**src/rtl/mem_arb_pkg.sv**
```systemverilog
// Shared types for the unified memory arbiter: FSM state encoding
// and the owner IDs of the two requesters.
`timescale 1ns/1ps
package mem_arb_pkg;

    typedef enum logic [1:0] {
        IDLE   = 2'd0,
        ACCESS = 2'd1,
        RESP   = 2'd2
    } arbState_t;

    typedef enum logic {
        OWN_IF = 1'b0,
        OWN_LS = 1'b1
    } owner_t;

endpackage

```
**src/rtl/mem_arb_prio.sv**
```systemverilog
// Grant decision between fetch and load/store.
// In: ifReq, lsReq, lsStreak. Out: one-hot grantIf/grantLs (or none).
`timescale 1ns/1ps
module mem_arb_prio #(
    parameter int MAX_LS_STREAK = 4,
    parameter int SW            = 3
) (
    input  logic          ifReq,
    input  logic          lsReq,
    input  logic [SW-1:0] lsStreak,
    output logic          grantIf,
    output logic          grantLs
);

    logic forced;

    always_comb begin
        grantIf = 1'b0;
        grantLs = 1'b0;
        forced  = (lsStreak == SW'(MAX_LS_STREAK));
        // Terms are mutually exclusive: LS wins a tie unless the
        // streak has saturated, in which case fetch is forced.
        unique case (1'b1)
            (lsReq && !(ifReq && forced)): grantLs = 1'b1;
            (ifReq && (!lsReq || forced)): grantIf = 1'b1;
            default: ;
        endcase
    end

endmodule

```
**src/rtl/mem_bus_arbiter.sv**
```systemverilog
// Shares one single-port memory between fetch (IF) and load/store (LS).
// Ports: iCLK/iRST; IF req/addr -> data/done; LS req/wr/wstrb/addr/wdata
// -> rdata/done; registered oMEM_* strobes, iMEM_RDATA return.
`timescale 1ns/1ps
module mem_bus_arbiter
    import mem_arb_pkg::*;
#(
    parameter int AW            = 32,
    parameter int MEM_LAT       = 1,
    parameter int MAX_LS_STREAK = 4
) (
    input  logic          iCLK,
    input  logic          iRST,
    input  logic          iIF_REQ,
    input  logic [AW-1:0] iIF_ADDR,
    output logic [31:0]   oIF_DATA,
    output logic          oIF_DONE,
    input  logic          iLS_REQ,
    input  logic          iLS_WR,
    input  logic [3:0]    iLS_WSTRB,
    input  logic [AW-1:0] iLS_ADDR,
    input  logic [31:0]   iLS_WDATA,
    output logic [31:0]   oLS_RDATA,
    output logic          oLS_DONE,
    output logic          oMEM_CE,
    output logic          oMEM_RD,
    output logic          oMEM_WR,
    output logic [3:0]    oMEM_WSTRB,
    output logic [AW-1:0] oMEM_ADDR,
    output logic [31:0]   oMEM_WDATA,
    input  logic [31:0]   iMEM_RDATA
);

    localparam int CW = (MEM_LAT > 1) ? $clog2(MEM_LAT) : 1;
    localparam int SW = (MAX_LS_STREAK > 0) ? $clog2(MAX_LS_STREAK + 1) : 1;

    arbState_t     state;
    arbState_t     nextState;
    owner_t        owner;
    logic [CW-1:0] cnt;
    logic [SW-1:0] lsStreak;
    logic          grantIf;
    logic          grantLs;

    mem_arb_prio #(
        .MAX_LS_STREAK(MAX_LS_STREAK),
        .SW           (SW)
    ) uPrio (
        .ifReq   (iIF_REQ),
        .lsReq   (iLS_REQ),
        .lsStreak(lsStreak),
        .grantIf (grantIf),
        .grantLs (grantLs)
    );

    always_ff @(posedge iCLK or posedge iRST) begin
        if (iRST) begin
            state <= IDLE;
        end else begin
            state <= nextState;
        end
    end

    always_comb begin
        nextState = state;
        unique case (state)
            IDLE:    if (grantIf || grantLs) nextState = ACCESS;
            ACCESS:  if (cnt == '0) nextState = RESP;
            RESP:    nextState = IDLE;
            default: nextState = IDLE;
        endcase
    end

    // The oMEM_* registers double as the latched request: they are
    // loaded on grant, held through ACCESS and cleared on exit.
    always_ff @(posedge iCLK or posedge iRST) begin
        if (iRST) begin
            owner      <= OWN_IF;
            cnt        <= '0;
            lsStreak   <= '0;
            oMEM_CE    <= 1'b0;
            oMEM_RD    <= 1'b0;
            oMEM_WR    <= 1'b0;
            oMEM_WSTRB <= '0;
            oMEM_ADDR  <= '0;
            oMEM_WDATA <= '0;
            oIF_DATA   <= '0;
            oIF_DONE   <= 1'b0;
            oLS_RDATA  <= '0;
            oLS_DONE   <= 1'b0;
        end else begin
            unique case (state)
                IDLE: begin
                    if (grantIf) begin
                        owner      <= OWN_IF;
                        cnt        <= CW'(MEM_LAT - 1);
                        lsStreak   <= '0;
                        oMEM_CE    <= 1'b1;
                        oMEM_RD    <= 1'b1;
                        oMEM_WR    <= 1'b0;
                        oMEM_WSTRB <= '0;
                        oMEM_ADDR  <= iIF_ADDR;
                        oMEM_WDATA <= '0;
                    end else if (grantLs) begin
                        owner      <= OWN_LS;
                        cnt        <= CW'(MEM_LAT - 1);
                        oMEM_CE    <= 1'b1;
                        oMEM_RD    <= ~iLS_WR;
                        oMEM_WR    <= iLS_WR;
                        oMEM_WSTRB <= iLS_WR ? iLS_WSTRB : 4'h0;
                        oMEM_ADDR  <= iLS_ADDR;
                        oMEM_WDATA <= iLS_WDATA;
                        // Streak only counts LS wins over a waiting fetch.
                        if (!iIF_REQ) begin
                            lsStreak <= '0;
                        end else if (lsStreak != SW'(MAX_LS_STREAK)) begin
                            lsStreak <= lsStreak + SW'(1);
                        end
                    end
                end
                ACCESS: begin
                    if (cnt == '0) begin
                        oMEM_CE    <= 1'b0;
                        oMEM_RD    <= 1'b0;
                        oMEM_WR    <= 1'b0;
                        oMEM_WSTRB <= '0;
                        oMEM_ADDR  <= '0;
                        oMEM_WDATA <= '0;
                        if (owner == OWN_IF) begin
                            oIF_DATA <= iMEM_RDATA;
                            oIF_DONE <= 1'b1;
                        end else begin
                            if (!oMEM_WR) oLS_RDATA <= iMEM_RDATA;
                            oLS_DONE <= 1'b1;
                        end
                    end else begin
                        cnt <= cnt - CW'(1);
                    end
                end
                RESP: begin
                    oIF_DONE <= 1'b0;
                    oLS_DONE <= 1'b0;
                end
                default: ;
            endcase
        end
    end

endmodule

```
**config.mk**
```make
export PLATFORM = asap7
export DESIGN_NAME = mem_bus_arbiter
export DESIGN_NICKNAME = d
export VERILOG_FILES = /design/src/rtl/mem_arb_pkg.sv /design/src/rtl/mem_arb_prio.sv /design/src/rtl/mem_bus_arbiter.sv
export SDC_FILE = /design/constraint.sdc
export NUM_CORES = 1
export LEC_CHECK = 0
export ABC_CLOCK_PERIOD_IN_PS = 1070
export BUFFER_PORTS_ARGS = -buffer_cell BUFx2_ASAP7_75t_R
export CAP_MARGIN = 0
export CORE_UTILIZATION = 55
export CORNER = TC
export DETAILED_ROUTE_END_ITERATION = 6
export HOLD_SLACK_MARGIN = 12.0
export PLACE_DENSITY = 0.85
export SYNTH_ARGS = -nofsm -noshare
export SYNTH_HDL_FRONTEND = slang
export SYNTH_SLANG_ARGS = --single-unit
```
**constraint.sdc**
```tcl
# times in ps, capacitances in fF
create_clock -name iCLK -period 1070 [get_ports iCLK]
set_clock_uncertainty 15 [all_clocks]
set_input_delay 107 -clock iCLK [delete_from_list [all_inputs] [get_ports iCLK]]
set_output_delay 107 -clock iCLK [all_outputs]
set_load 2 [all_outputs]
```
==> results.txt, run 1 <==
----------------------------------------------------
[Drt]
  Initial DRC Count ... 291
  Routed via count divided by cell count ... 6.48
  Number of optimization iterations in the first detailed-route pass ... 5
  Routed Wire Length ... 2130 µm
  Detailed-route via count ... 7319
  Routed length per placed instance ... 1.88 µm
  Antenna violation net count after detailed routing ... 0
  Number of DRC violations after detailed routing ... 0

[Setup path]
  Top fanout value on the critical path ... 34
  End of the worst register-to-register path ... oMEM_ADDR[18]$_DFFE_PP0P_
  Series of cell instances along the critical path ... AND3x1, OAI21x1, BUFx3, AO221x2
  Signal arrival time at the worst endpoint ... 410 ps
  Bufs and invs on worst path ... 1
  Crit path kind ... reg -> reg
  Largest stage delay on the critical path ... 92 ps
  Crit end category ... flop
  Element type at the critical path start ... flop
  Master of the slowest instance on the critical path ... OAI21x1
  Top cell family by delay on the critical path ... compound AO/OA/AOI/OAI gates
  Number of cell instances on the worst register-to-register path ... 4
  CP required ... 1116 ps
  Slack of the worst reg-to-reg path ... 706 ps
  Reg2Reg Launch Point ... lsStreak[0]$_DFFE_PP0P_

[Global routing]
  Via count of the first global-routing pass ... 6858
  Most Crowded Layer GR ... M2
  Largest net degree at the start of global routing ... 103
  Global-route congestion overflow total ... 0
  M2 demand-to-capacity share in global routing ... 0.236
  GRT Total Usage ... 0.112
  M4 Resource Use GR ... 0.0656
  GR Util M3 ... 0.200
  First-pass GRT wire length ... 3300 µm

[STA]
  Number of endpoints with negative hold slack in the final report ... 0
  Minimum clock period ... 364 ps
  Final period utilization ... 0.340
  Setup repair after global routing missed its margin ... false
  Slew margin rel. ... 0.201
  Final setup violation count ... 0
  Maximum clock rate ... 2750 MHz
  Summed negative setup slack over all endpoints ... 0 ps
  Pins Over Slew Limit ... 0
  Slew at the pin closest to its max-slew limit ... 256 ps

[Clocking]
  Clock-pin transition on the worst setup and hold timing paths ... 15 ps
  TritonCTS clock tree ... built
  Post-cts hold buffer count ... 0
  Number of cells upsized or downsized after cts ... 0
  Cts bufs inserted ... 17
  Clock Sinks ... 143
  Number of setup buffers added after CTS ... 0
  Clock latency reported for the late side of the worst-skew pair ... 82 ps
  Buffers from clock root to sink, at most ... 2
  Maximum level of the CTS H-tree ... 4
  Buffer type at the clock tree root ... BUFx4

[Finish]
  Fill cell total of the finished layout ... 885
  Fraction of the core area covered by cells at the end of the flow ... 0.738
  Share of cells above drive strength 1 ... 0.436
  Net count, final ... 1158
  Antenna Diode Count ... 0
  Area added between synthesis and finish ... 31.6%

[Power and ir drop]
  Register share of total power ... 0.364
  Share of power burned in combinational logic ... 0.457
  Power Internal ... 0.525 mW
  Switching fraction of total power ... 0.356
  Switching power of the nets ... 0.290 mW
  Static power due to leakage ... 82.5 nW
  Maximum vdd drop ... 2370 µV
  Power density over cell area ... 6490 nW/µm²
  Clk network pwr share ... 0.179

[Die]
  Width of the die ... 15.2 µm
  Placeable core area ... 170 µm²
  Area enclosed by the die boundary ... 230 µm²
  Count of boundary I/O pins ... 274
  Core Rows ... 48
  Initial core utilization ... 0.561
  Die H ... 15.2 µm

[Yosys]
  Synth warn ... 1
  Share of async-settable or async-resettable flops after synthesis ... 1.00
  Synthesized instance count ... 627
  Count of state elements after synthesis ... 143
  Portion of the post-synthesis area used by sequential elements ... 0.569
  Post-Synthesis Cell Area ... 95.4 µm²
  Commonest register cell after synthesis ... DFFASRHQNx1
  Avg Cell Area, Syn ... 0.152 µm²
  Synth cell types ... 28

[Hold path]
  Hold WC Path Type ... in -> async

[Job]
  MaxCap Viol Count ... 0

[Placed design]
  RePlAce Congestion ... 0.575
  Half-perimeter wire length after placement ... 1570 µm
  Port-buffer cells ... 273

[Status]
  Status ... finished, final reports clean

----------------------------------------------------
synth_stat cells (2+ instances only):
cell         count  area, µm²
NAND2x1         65       5.69
DFFASRHQNx1    143       54.2
BUFx4f           2      0.233
OA21x2          67       6.84
INVx1          146       6.39
OAI21x1          2      0.233
AO21x1           4      0.350
BUFx3            6      0.525
BUFx6f           5      0.729
BUFx2           29       2.11
AO221x2         32       5.13
AND2x2          33       2.89
AO32x1          38       4.43
NOR2x1           3      0.262
AND3x1          34       2.97
BUFx12f          2      0.525
OR3x1            2      0.175
AND2x4           4      0.583
flip-flops by register name, summed over array words and instances (netlist names):
name,cells
oIF_DATA,32
oLS_RDATA,32
oMEM_ADDR,32
oMEM_WDATA,32
oMEM_WSTRB,4
lsStreak,3
state,2
oIF_DONE,1
oLS_DONE,1
oMEM_CE,1
oMEM_RD,1
oMEM_WR,1
owner,1
metrics by stage:
step | hold slack [ps] | total power [mW] | setup WS [ps] | cell area [µm²] | instances
global placement | 41.8 | 0.666 | 658 | 121 | 1098
CTS | 28.4 | 0.817 | 708 | 125 | 1129
floorplan | 40.1 | 0.577 | 561 | 102 | 769
detailed placement | 43.6 | 0.672 | 654 | 121 | 1098
global route | 25.2 | 0.843 | 692 | 125 | 1129
finish | 25.3 | 0.814 | 706 | 125 | 1129
layer usage:
metal  wire length (µm)  vias up
M1                    -     2678
M2                  665     3812
M3                  928      657
M4                  365      170
M5                  169        2
M6                    0        0
M7                    0        -
logic make-up after synthesis:
| kind of cell | Yosys count | share of synthesized area |
|---|---|---|
| compound gates | 146 | 0.182 |
| buf+inv | 191 | 0.111 |
| flops | 143 | 0.569 |
| other cells | 1 | 0.000459 |
| simple gates | 146 | 0.138 |
worst max-delay path by stage:
| stage | cells past startpoint | endpoint | slack [ps] | from |
|---|---|---|---|---|
| after global routing | 4 | oMEM_ADDR[18]$_DFFE_PP0P_ | 692 | lsStreak[0]$_DFFE_PP0P_ |
| after CTS | 4 | oMEM_ADDR[18]$_DFFE_PP0P_ | 708 | lsStreak[0]$_DFFE_PP0P_ |
| after global placement | 6 | oMEM_ADDR[18]$_DFFE_PP0P_ | 658 | iIF_REQ |
| after detailed placement | 6 | oMEM_ADDR[20]$_DFFE_PP0P_ | 654 | iIF_REQ |
| final | 4 | oMEM_ADDR[18]$_DFFE_PP0P_ | 706 | lsStreak[0]$_DFFE_PP0P_ |
| after floorplan | 1 | lsStreak[0]$_DFFE_PP0P_ | 561 | iRST |
placed cells by master (no fill, tap or decap), drive strengths merged:
| cell | n |
|---|---|
| OA211 | 1 |
| BUF | 300 |
| AND5 | 1 |
| NOR2 | 4 |
| OR3 | 3 |
| AND2 | 37 |
| OA21 | 67 |
| INV | 155 |
| DFFASRHQN | 143 |
| AO32 | 38 |
| AND4 | 1 |
| AO21 | 4 |
| TIEHI | 143 |
| NAND2 | 65 |
| OAI21 | 2 |
| OR4 | 1 |
| AO221 | 33 |
| AO22 | 1 |
| AND3 | 34 |
area by class of cell:
type	count	area (µm²)	share of cell area
Inverter	147	6.50	0.0518
Clock buffer	23	4.30	0.0343
Sequential cell	143	54.2	0.432
Timing Repair Buffer	277	20.3	0.161
Multi-Input combinational cell	292	30.5	0.243
Tap cell	96	2.80	0.0223
Tie cell	143	6.25	0.0498
Clock inverter	8	0.642	0.00511
power groups by stage:
| stage | clock network [mW] | registers [mW] | logic (mW) |
|---|---|---|---|
| 2_1_floorplan | 0 | 0.296 | 0.281 |
| 3_3_place_gp | 0 | 0.298 | 0.368 |
| 3_5_place_dp | 0 | 0.299 | 0.372 |
| 4_1_cts | 0.147 | 0.297 | 0.373 |
| 5_1_grt | 0.152 | 0.300 | 0.390 |
| 6_report | 0.146 | 0.297 | 0.372 |
worst register-to-register path: stages (launching register included):
cell	delay, ps
DFFASRHQNx1	80
AND3x1	30
OAI21x1	92
BUFx3	71
AO221x2	55
Note: power is estimated with default switching activity, not from simulation.
==> run 2: changes to the inputs <==
Settings changed: ABC_AREA set to 1, ABC_CLOCK_PERIOD_IN_PS 1070 to 359, CORE_UTILIZATION 55 to 52, PLACE_DENSITY 0.85 to 0.81.
Clock period 1070 ps to 359 ps, I/O delays scaled along.
==> results.txt, run 2 <==
----------------------------------------------------
[Finish]
  Share of cells above drive strength 1 ... 0.514 (was 0.436)
  Antenna Diode Count ... 0 (unchanged)
  Net count, final ... 1772 (was 1158)
  Most common cell after layout, fill and taps aside ... BUFx2 (unchanged)
  Leading cell types in the layout, fill and taps excluded ... BUFx2 (798), INVx1 (180), DFFASRHQNx1 (143), TIEHIx1 (143), OAI21x1 (105) (was BUFx2 (275), INVx1 (145), DFFASRHQNx1 (143), TIEHIx1 (143), OA21x2 (67))
  Area added between synthesis and finish ... 71.0% (was 31.6%)

[Power and ir drop]
  Static power due to leakage ... 127 nW (was 82.5 nW)
  Power Internal ... 1.67 mW (was 0.525 mW)
  Maximum vdd drop ... 6690 µV (was 2370 µV)
  Switching fraction of total power ... 0.404 (was 0.356)
  Power consumption ... 2.81 mW (was 0.814 mW)
  Power density over cell area ... 16400 nW/µm² (was 6490 nW/µm²)
  Share of power burned in combinational logic ... 0.522 (was 0.457)
  Switching power of the nets ... 1.14 mW (was 0.290 mW)
  Clk network pwr share ... 0.162 (was 0.179)
  Register share of total power ... 0.316 (was 0.364)

[Die]
  Count of boundary I/O pins ... 274 (unchanged)
  Placeable core area ... 190 µm² (was 170 µm²)
  Initial core utilization ... 0.526 (was 0.561)
  Die H ... 15.9 µm (was 15.2 µm)
  Width of the die ... 15.9 µm (was 15.2 µm)
  Area enclosed by the die boundary ... 252 µm² (was 230 µm²)
  Core Rows ... 51 (was 48)

[STA]
  Maximum clock rate ... 3110 MHz (was 2750 MHz)
  Number of endpoints with negative hold slack in the final report ... 0 (unchanged)
  Slew at the pin closest to its max-slew limit ... 220 ps (was 256 ps)
  Slew margin rel. ... 0.314 (was 0.201)
  Pins Over Slew Limit ... 0 (unchanged)
  Setup repair after global routing missed its margin ... false (unchanged)
  Final period utilization ... 0.895 (was 0.340)
  Summed negative setup slack over all endpoints ... 0 ps (unchanged)
  Minimum clock period ... 321 ps (was 364 ps)
  Final setup violation count ... 0 (unchanged)

[Global routing]
  GR Util M3 ... 0.271 (was 0.200)
  Largest net degree at the start of global routing ... 65 (was 103)
  Via count of the first global-routing pass ... 8763 (was 6858)
  Global-route congestion overflow total ... 0 (unchanged)
  Most Crowded Layer GR ... M2 (unchanged)
  M2 demand-to-capacity share in global routing ... 0.273 (was 0.236)
  GRT Total Usage ... 0.132 (was 0.112)
  First-pass GRT wire length ... 4250 µm (was 3300 µm)
  M4 Resource Use GR ... 0.0618 (was 0.0656)

[Yosys]
  Cell types with the largest area share after synthesis ... DFFASRHQNx1 (54%), OAI21x1 (12%), INVx1 (8.0%) (was DFFASRHQNx1 (57%), OA21x2 (7.2%), INVx1 (6.7%))
  Synthesized instance count ... 701 (was 627)
  Post-Synthesis Cell Area ... 100 µm² (was 95.4 µm²)
  Commonest register cell after synthesis ... DFFASRHQNx1 (unchanged)
  Count of state elements after synthesis ... 143 (unchanged)
  Avg Cell Area, Syn ... 0.143 µm² (was 0.152 µm²)
  Synth cell types ... 18 (was 28)
  Share of async-settable or async-resettable flops after synthesis ... 1.00 (unchanged)
  Commonest cells in the netlist ... INVx1 (182), DFFASRHQNx1 (143), OAI21x1 (105), NAND2x1 (80), NOR2x1 (39) (was INVx1 (146), DFFASRHQNx1 (143), OA21x2 (67), NAND2x1 (65), AO32x1 (38))
  Portion of synthesized cell area occupied by the leading cell type ... 0.541 (was 0.569)
  Portion of the post-synthesis area used by sequential elements ... 0.541 (was 0.569)
  Dominant cell type by area after synthesis ... DFFASRHQNx1 (unchanged)
  Synth warn ... 1 (unchanged)
  Most used standard cell by instance count after synthesis ... INVx1 (unchanged)

[Hold path]
  Hold WC Path Type ... in -> reg (was in -> async)
  Hold Startpoint ... iLS_ADDR[0]

[Setup path]
  Worst setup path endpoint ... oMEM_WSTRB[0]$_DFFE_PP0P_ (was oMEM_ADDR[18]$_DFFE_PP0P_)
  Number of cell instances on the worst register-to-register path ... 6 (was 4)
  CP required ... 408 ps (was 1116 ps)
  Reg2Reg Launch Point ... lsStreak[0]$_DFFE_PP0P_ (unchanged)
  Slack of the worst reg-to-reg path ... 38 ps (was 706 ps)
  Crit end category ... flop (unchanged)
  End of the worst register-to-register path ... oMEM_WSTRB[0]$_DFFE_PP0P_ (was oMEM_ADDR[18]$_DFFE_PP0P_)
  Top fanout value on the critical path ... 35 (was 34)
  Signal arrival time at the worst endpoint ... 370 ps (was 410 ps)
  Element type at the critical path start ... flop (unchanged)
  Startpoint of the most critical setup path ... lsStreak[0]$_DFFE_PP0P_ (unchanged)
  Crit path kind ... reg -> reg (unchanged)

[Clocking]
  Number of setup buffers added after CTS ... 0 (unchanged)
  Clock Sinks ... 143 (unchanged)
  Maximum level of the CTS H-tree ... 4 (unchanged)
  Buffers from clock root to sink, at most ... 2 (unchanged)
  Buffer type at the clock tree root ... BUFx4 (unchanged)
  TritonCTS clock tree ... built (unchanged)
  Clock latency reported for the late side of the worst-skew pair ... 82 ps (about the same)
  Cts bufs inserted ... 17 (unchanged)
  Clock-pin transition on the worst setup and hold timing paths ... 18 ps (was 15 ps)

[Drt]
  Wl on M2 ... 939 µm (was 665 µm)
  Routed M4 length ... 558 µm (was 365 µm)
  M3 Wirelength ... 1870 µm (was 928 µm)
  Routed length per placed instance ... 2.03 µm (was 1.88 µm)
  Antenna violation net count after detailed routing ... 0 (unchanged)
  Initial DRC Count ... 299 (was 291)
  Number of DRC violations after detailed routing ... 0 (unchanged)
  Detailed-route via count ... 10800 (was 7319)
  Routed via count divided by cell count ... 6.20 (was 6.48)
  Number of optimization iterations in the first detailed-route pass ... 4 (was 5)
  Routed Wire Length ... 3550 µm (was 2130 µm)

[Placed design]
  Port-buffer cells ... 273 (unchanged)
  RePlAce Congestion ... 0.558 (was 0.575)
  Half-perimeter wire length after placement ... 1670 µm (was 1570 µm)

[Job]
  MaxCap Viol Count ... 0 (unchanged)

[Status]
  Status ... finished, final reports clean (unchanged)

----------------------------------------------------
[run 2: changes by cell type after synthesis, sizes merged, moves of 3 or more]
cell,previous run,this run
AND2,37,1
AO21,4,36
AO221,33,0
AO32,38,0
AOI21,0,4
BUF,44,38
INV,147,183
NAND2,65,81
NOR2,4,39
OA21,67,0
OAI21,2,105
OAI22,0,32
OR3,3,0
[run 2: routing by layer]
metal  vias to the layer above  part of all wire
M1                        3863                 -
M2                        5623              0.26
M3                        1171              0.53
M4                         189              0.16
M5                           0             0.051
M6                           0                 0
M7                           -                 0
[run 2: worst min-delay path by stage]
| stage | depth (start not counted) | endpoint |
|---|---|---|
| 5_1_grt | 6 | oMEM_ADDR[0]$_DFFE_PP0P_ |
| 6_report | 6 | oMEM_ADDR[0]$_DFFE_PP0P_ |
| 2_1_floorplan | 2 | oMEM_WDATA[0]$_DFFE_PP0P_ |
| 4_1_cts | 3 | oMEM_ADDR[23]$_DFFE_PP0P_ |
| 3_5_place_dp | 1 | oLS_RDATA[6]$_DFFE_PP0P_ |
| 3_3_place_gp | 1 | oLS_RDATA[30]$_DFFE_PP0P_ |
[run 2: cell type report]
class | instances | area [µm²]
clock inverters | 7 | 0.598
repair buffers | 811 | 60.0
tie cells | 143 | 6.25
well taps | 102 | 2.97
fillers | 550 | 19.2
clock buffers | 23 | 4.43
multi-input cells | 336 | 34.7
inverters | 183 | 8.08
flip-flops and latches | 143 | 54.2
[run 2: critical path: stages (launching register included)]
cell and delay [ps]:
DFFASRHQNx1 85, AND2x2 37, AOI21x1 23, BUFx6f 48, NAND3x1 41, OAI21x1 23
BUFx2 23
[run 2: timing repair]
action	4_1_cts	5_1_grt
hold buffers	248	276
hold endpoints to repair	193	161
gates resized for setup	0	0
[run 2: cell families (layout without fill, tap and decap cells)]
family / count (synthesis) / after routing / share of synthesized area
AO/OA/AOI/OAI: 178 / 178 / 0.206
flip-flops: 143 / 143 / 0.541
buffers and inverters: 221 / 1024 / 0.112
AND/OR/NAND/NOR: 158 / 158 / 0.140
other: 1 / 143 / 0.000437
[run 2: stage by stage]
stage / hold WS (ps) / instances / worst slack [ps] / cell area (µm²) / utilization
finish: 12.1 / 1748 / 37.6 / 171 / 0.899
global route: 11.0 / 1748 / 35.9 / 171 / 0.899
CTS: -40.6 / 1472 / 55.9 / 151 / 0.794
detailed placement: 41.6 / 1194 / 71.3 / 128 / 0.672
global placement: 41.0 / 1194 / 72.1 / 128 / 0.672
floorplan: 23.6 / 843 / 84.7 / 106 / -
[run 2: power groups by stage]
stage | registers, mW | logic (mW) | clock network (mW)
after CTS | 0.875 | 1.25 | 0.449
after global routing | 0.896 | 1.52 | 0.466
after floorplan | 0.866 | 0.803 | 0
after detailed placement | 0.884 | 1.12 | 0
final | 0.889 | 1.47 | 0.455
after global placement | 0.879 | 1.11 | 0
==> run 3: changes to the inputs <==
Settings changed: ABC_AREA 1 to not set, CORE_UTILIZATION 52 to 51, CTS_CLUSTER_SIZE set to 25, PLACE_DENSITY 0.81 to 0.8.
==> results.txt, run 3 (synthesis gave the netlist of run 1 again) <==
----------------------------------------------------
[Finish]
  Share of cells above drive strength 1 ... 0.617 (was 0.514)
  Fill cell total of the finished layout ... 549 (was 550)
  Antenna Diode Count ... 0 (unchanged)
  Net count, final ... 1645 (was 1772)
  Finished layout cell area ... 162 µm² (was 171 µm²)
  Area added between synthesis and finish ... 69.6% (was 71.0%)
  Leading cell types in the layout, fill and taps excluded ... BUFx2 (753), INVx1 (145), DFFASRHQNx1 (143), TIEHIx1 (143), OA21x2 (67) (was BUFx2 (798), INVx1 (180), DFFASRHQNx1 (143), TIEHIx1 (143), OAI21x1 (105))
  Cell Count, Final, Fillers Out ... 1621 (was 1748)
  Most common cell after layout, fill and taps aside ... BUFx2 (unchanged)

[Global routing]
  Global-route congestion overflow total ... 0 (unchanged)
  GRT Total Usage ... 0.134 (was 0.132)
  First-pass GRT wire length ... 4220 µm (was 4250 µm)
  Largest net degree at the start of global routing ... 65 (unchanged)
  Via count of the first global-routing pass ... 8300 (was 8763)

[Die]
  Die H ... 15.7 µm (was 15.9 µm)
  Area enclosed by the die boundary ... 246 µm² (was 252 µm²)
  Placeable core area ... 184 µm² (was 190 µm²)
  Initial core utilization ... 0.519 (was 0.526)
  Core Rows ... 50 (was 51)
  Width of the die ... 15.7 µm (was 15.9 µm)
  Count of boundary I/O pins ... 274 (unchanged)

[Clocking]
  Number of cells upsized or downsized after cts ... 0 (unchanged)
  Buffer type at the clock tree root ... BUFx4 (unchanged)
  Clock Sinks ... 143 (unchanged)
  Buffers from clock root to sink, at most ... 2 (unchanged)
  Clock-pin transition on the worst setup and hold timing paths ... 17 ps (was 18 ps)
  Clock latency reported for the late side of the worst-skew pair ... 85 ps (was 82 ps)
  Cts bufs inserted ... 17 (unchanged)
  TritonCTS clock tree ... built (unchanged)
  Maximum level of the CTS H-tree ... 4 (unchanged)

[Setup path]
  Crit path kind ... reg -> reg (unchanged)
  Master of the slowest instance on the critical path ... DFFASRHQNx1 (unchanged)
  Signal arrival time at the worst endpoint ... 406 ps (was 370 ps)
  Crit end category ... flop (unchanged)
  Top fanout value on the critical path ... 60 (was 35)
  Top cell family by delay on the critical path ... buffers and inverters (was flip-flops)
  Slack of the worst reg-to-reg path ... 3 ps (was 38 ps)
  Element type at the critical path start ... flop (unchanged)
  CP required ... 409 ps (was 408 ps)
  Largest stage delay on the critical path ... 76 ps (was 85 ps)
  Bufs and invs on worst path ... 5 (was 2)
  Series of cell instances along the critical path ... INVx1, OR3x2, INVx3, BUFx10, AND3x1, BUFx2, AO221x2, BUFx2 (was AND2x2, AOI21x1, BUFx6f, NAND3x1, OAI21x1, BUFx2)
  Cell seen most often among critical-path stages ... BUFx2

[Drt]
  Routed via count divided by cell count ... 6.61 (was 6.20)
  Routed Wire Length ... 3720 µm (was 3550 µm)
  Initial DRC Count ... 407 (was 299)
  Routed length per placed instance ... 2.30 µm (was 2.03 µm)
  Antenna violation net count after detailed routing ... 0 (unchanged)
  Number of DRC violations after detailed routing ... 0 (unchanged)
  Detailed-route via count ... 10700 (was 10800)
  Number of optimization iterations in the first detailed-route pass ... 4 (unchanged)

[STA]
  Slew margin rel. ... 0.515 (was 0.314)
  Minimum clock period ... 356 ps (was 321 ps)
  Maximum clock rate ... 2810 MHz (was 3110 MHz)
  Slew at the pin closest to its max-slew limit ... 155 ps (was 220 ps)
  Number of endpoints with negative hold slack in the final report ... 0 (unchanged)
  Final period utilization ... 0.993 (was 0.895)
  Pins Over Slew Limit ... 0 (unchanged)
  Final setup violation count ... 0 (unchanged)

[Placed design]
  Placed cells ... 1110 (was 1194)
  Half-perimeter wire length after placement ... 1590 µm (was 1670 µm)
  RePlAce Congestion ... 0.566 (was 0.558)
  Port-buffer cells ... 273 (unchanged)
  Area after detailed placement ... 122 µm² (was 128 µm²)

[Power and ir drop]
  Power consumption ... 2.78 mW (was 2.81 mW)
  Power density over cell area ... 17200 nW/µm² (was 16400 nW/µm²)
  Maximum vdd drop ... 6120 µV (was 6690 µV)
  Static power due to leakage ... 120 nW (was 127 nW)

[Hold path]
  Hold WC Path Type ... in -> reg (unchanged)

[Status]
  Status ... finished, final reports clean (unchanged)

[Job]
  MaxCap Viol Count ... 0 (unchanged)

----------------------------------------------------
-- run 3: final cells by class --
cell class	instances	area (µm²)	share of cell area
well taps	100	2.92	0.0180
clock inverters	11	1.01	0.00622
multi-input cells	292	30.5	0.189
clock buffers	21	3.89	0.0241
inverters	147	6.50	0.0402
flip-flops and latches	143	54.2	0.335
repair buffers	764	56.4	0.349
tie cells	143	6.25	0.0387
-- run 3: per-layer routing --
metal,routed length [µm],track usage,vias to the layer above
M7,0,0,-
M2,921,0.271,5362
M1,-,-,3653
M6,0,0,0
M3,1880,0.271,1418
M5,270,0.0542,0
M4,650,0.0648,276
-- run 3: final timing paths --
path / start / end / cells past startpoint
setup / recovery: state[0]$_DFFE_PP0P_ / oMEM_ADDR[24]$_DFFE_PP0P_ / 8
hold / removal: iMEM_RDATA[30] / oLS_RDATA[30]$_DFFE_PP0P_ / 5
min in group asynchronous: iRST / oMEM_WDATA[6]$_DFFE_PP0P_ / 7
hold reg to reg: oIF_DONE$_DFFE_PP0P_ / oIF_DONE$_DFFE_PP0P_ / 1
max in group asynchronous: iRST / oMEM_WDATA[15]$_DFFE_PP0P_ / 8
setup reg to reg: state[0]$_DFFE_PP0P_ / oMEM_ADDR[24]$_DFFE_PP0P_ / 8
-- run 3: what timing repair did --
item | CTS | global route
endpoints found under the hold margin | 191 | 153
setup buffers | 0 | 0
hold buffers | 229 | 250
-- run 3: metrics by stage --
| step | setup TNS [ps] | setup WS (ps) | utilization | hold slack, ps |
|---|---|---|---|---|
| after detailed placement | 0 | 55.0 | 0.663 | 42.1 |
| after global routing | -6.03 | -3.50 | 0.880 | 11.8 |
| after global placement | 0 | 57.1 | 0.663 | 41.8 |
| final | 0 | 2.52 | 0.880 | 14.6 |
| after CTS | 0 | 49.4 | 0.781 | -38.2 |
| after floorplan | 0 | 98.6 | - | 31.0 |
-- run 3: power breakdown --
group | switching, mW | internal, mW
Sequential | 0.139 | 0.766
Combinational | 0.700 | 0.723
Clock | 0.214 | 0.236
Total | 1.05 | 1.73
-- run 3: worst reg2reg max path, stage delays in order, from the launching register on --
cell	delay [ps]
DFFASRHQNx1	76
INVx1	20
OR3x2	48
INVx3	26
BUFx10	44
AND3x1	48
BUFx2	19
AO221x2	22
BUFx2	19
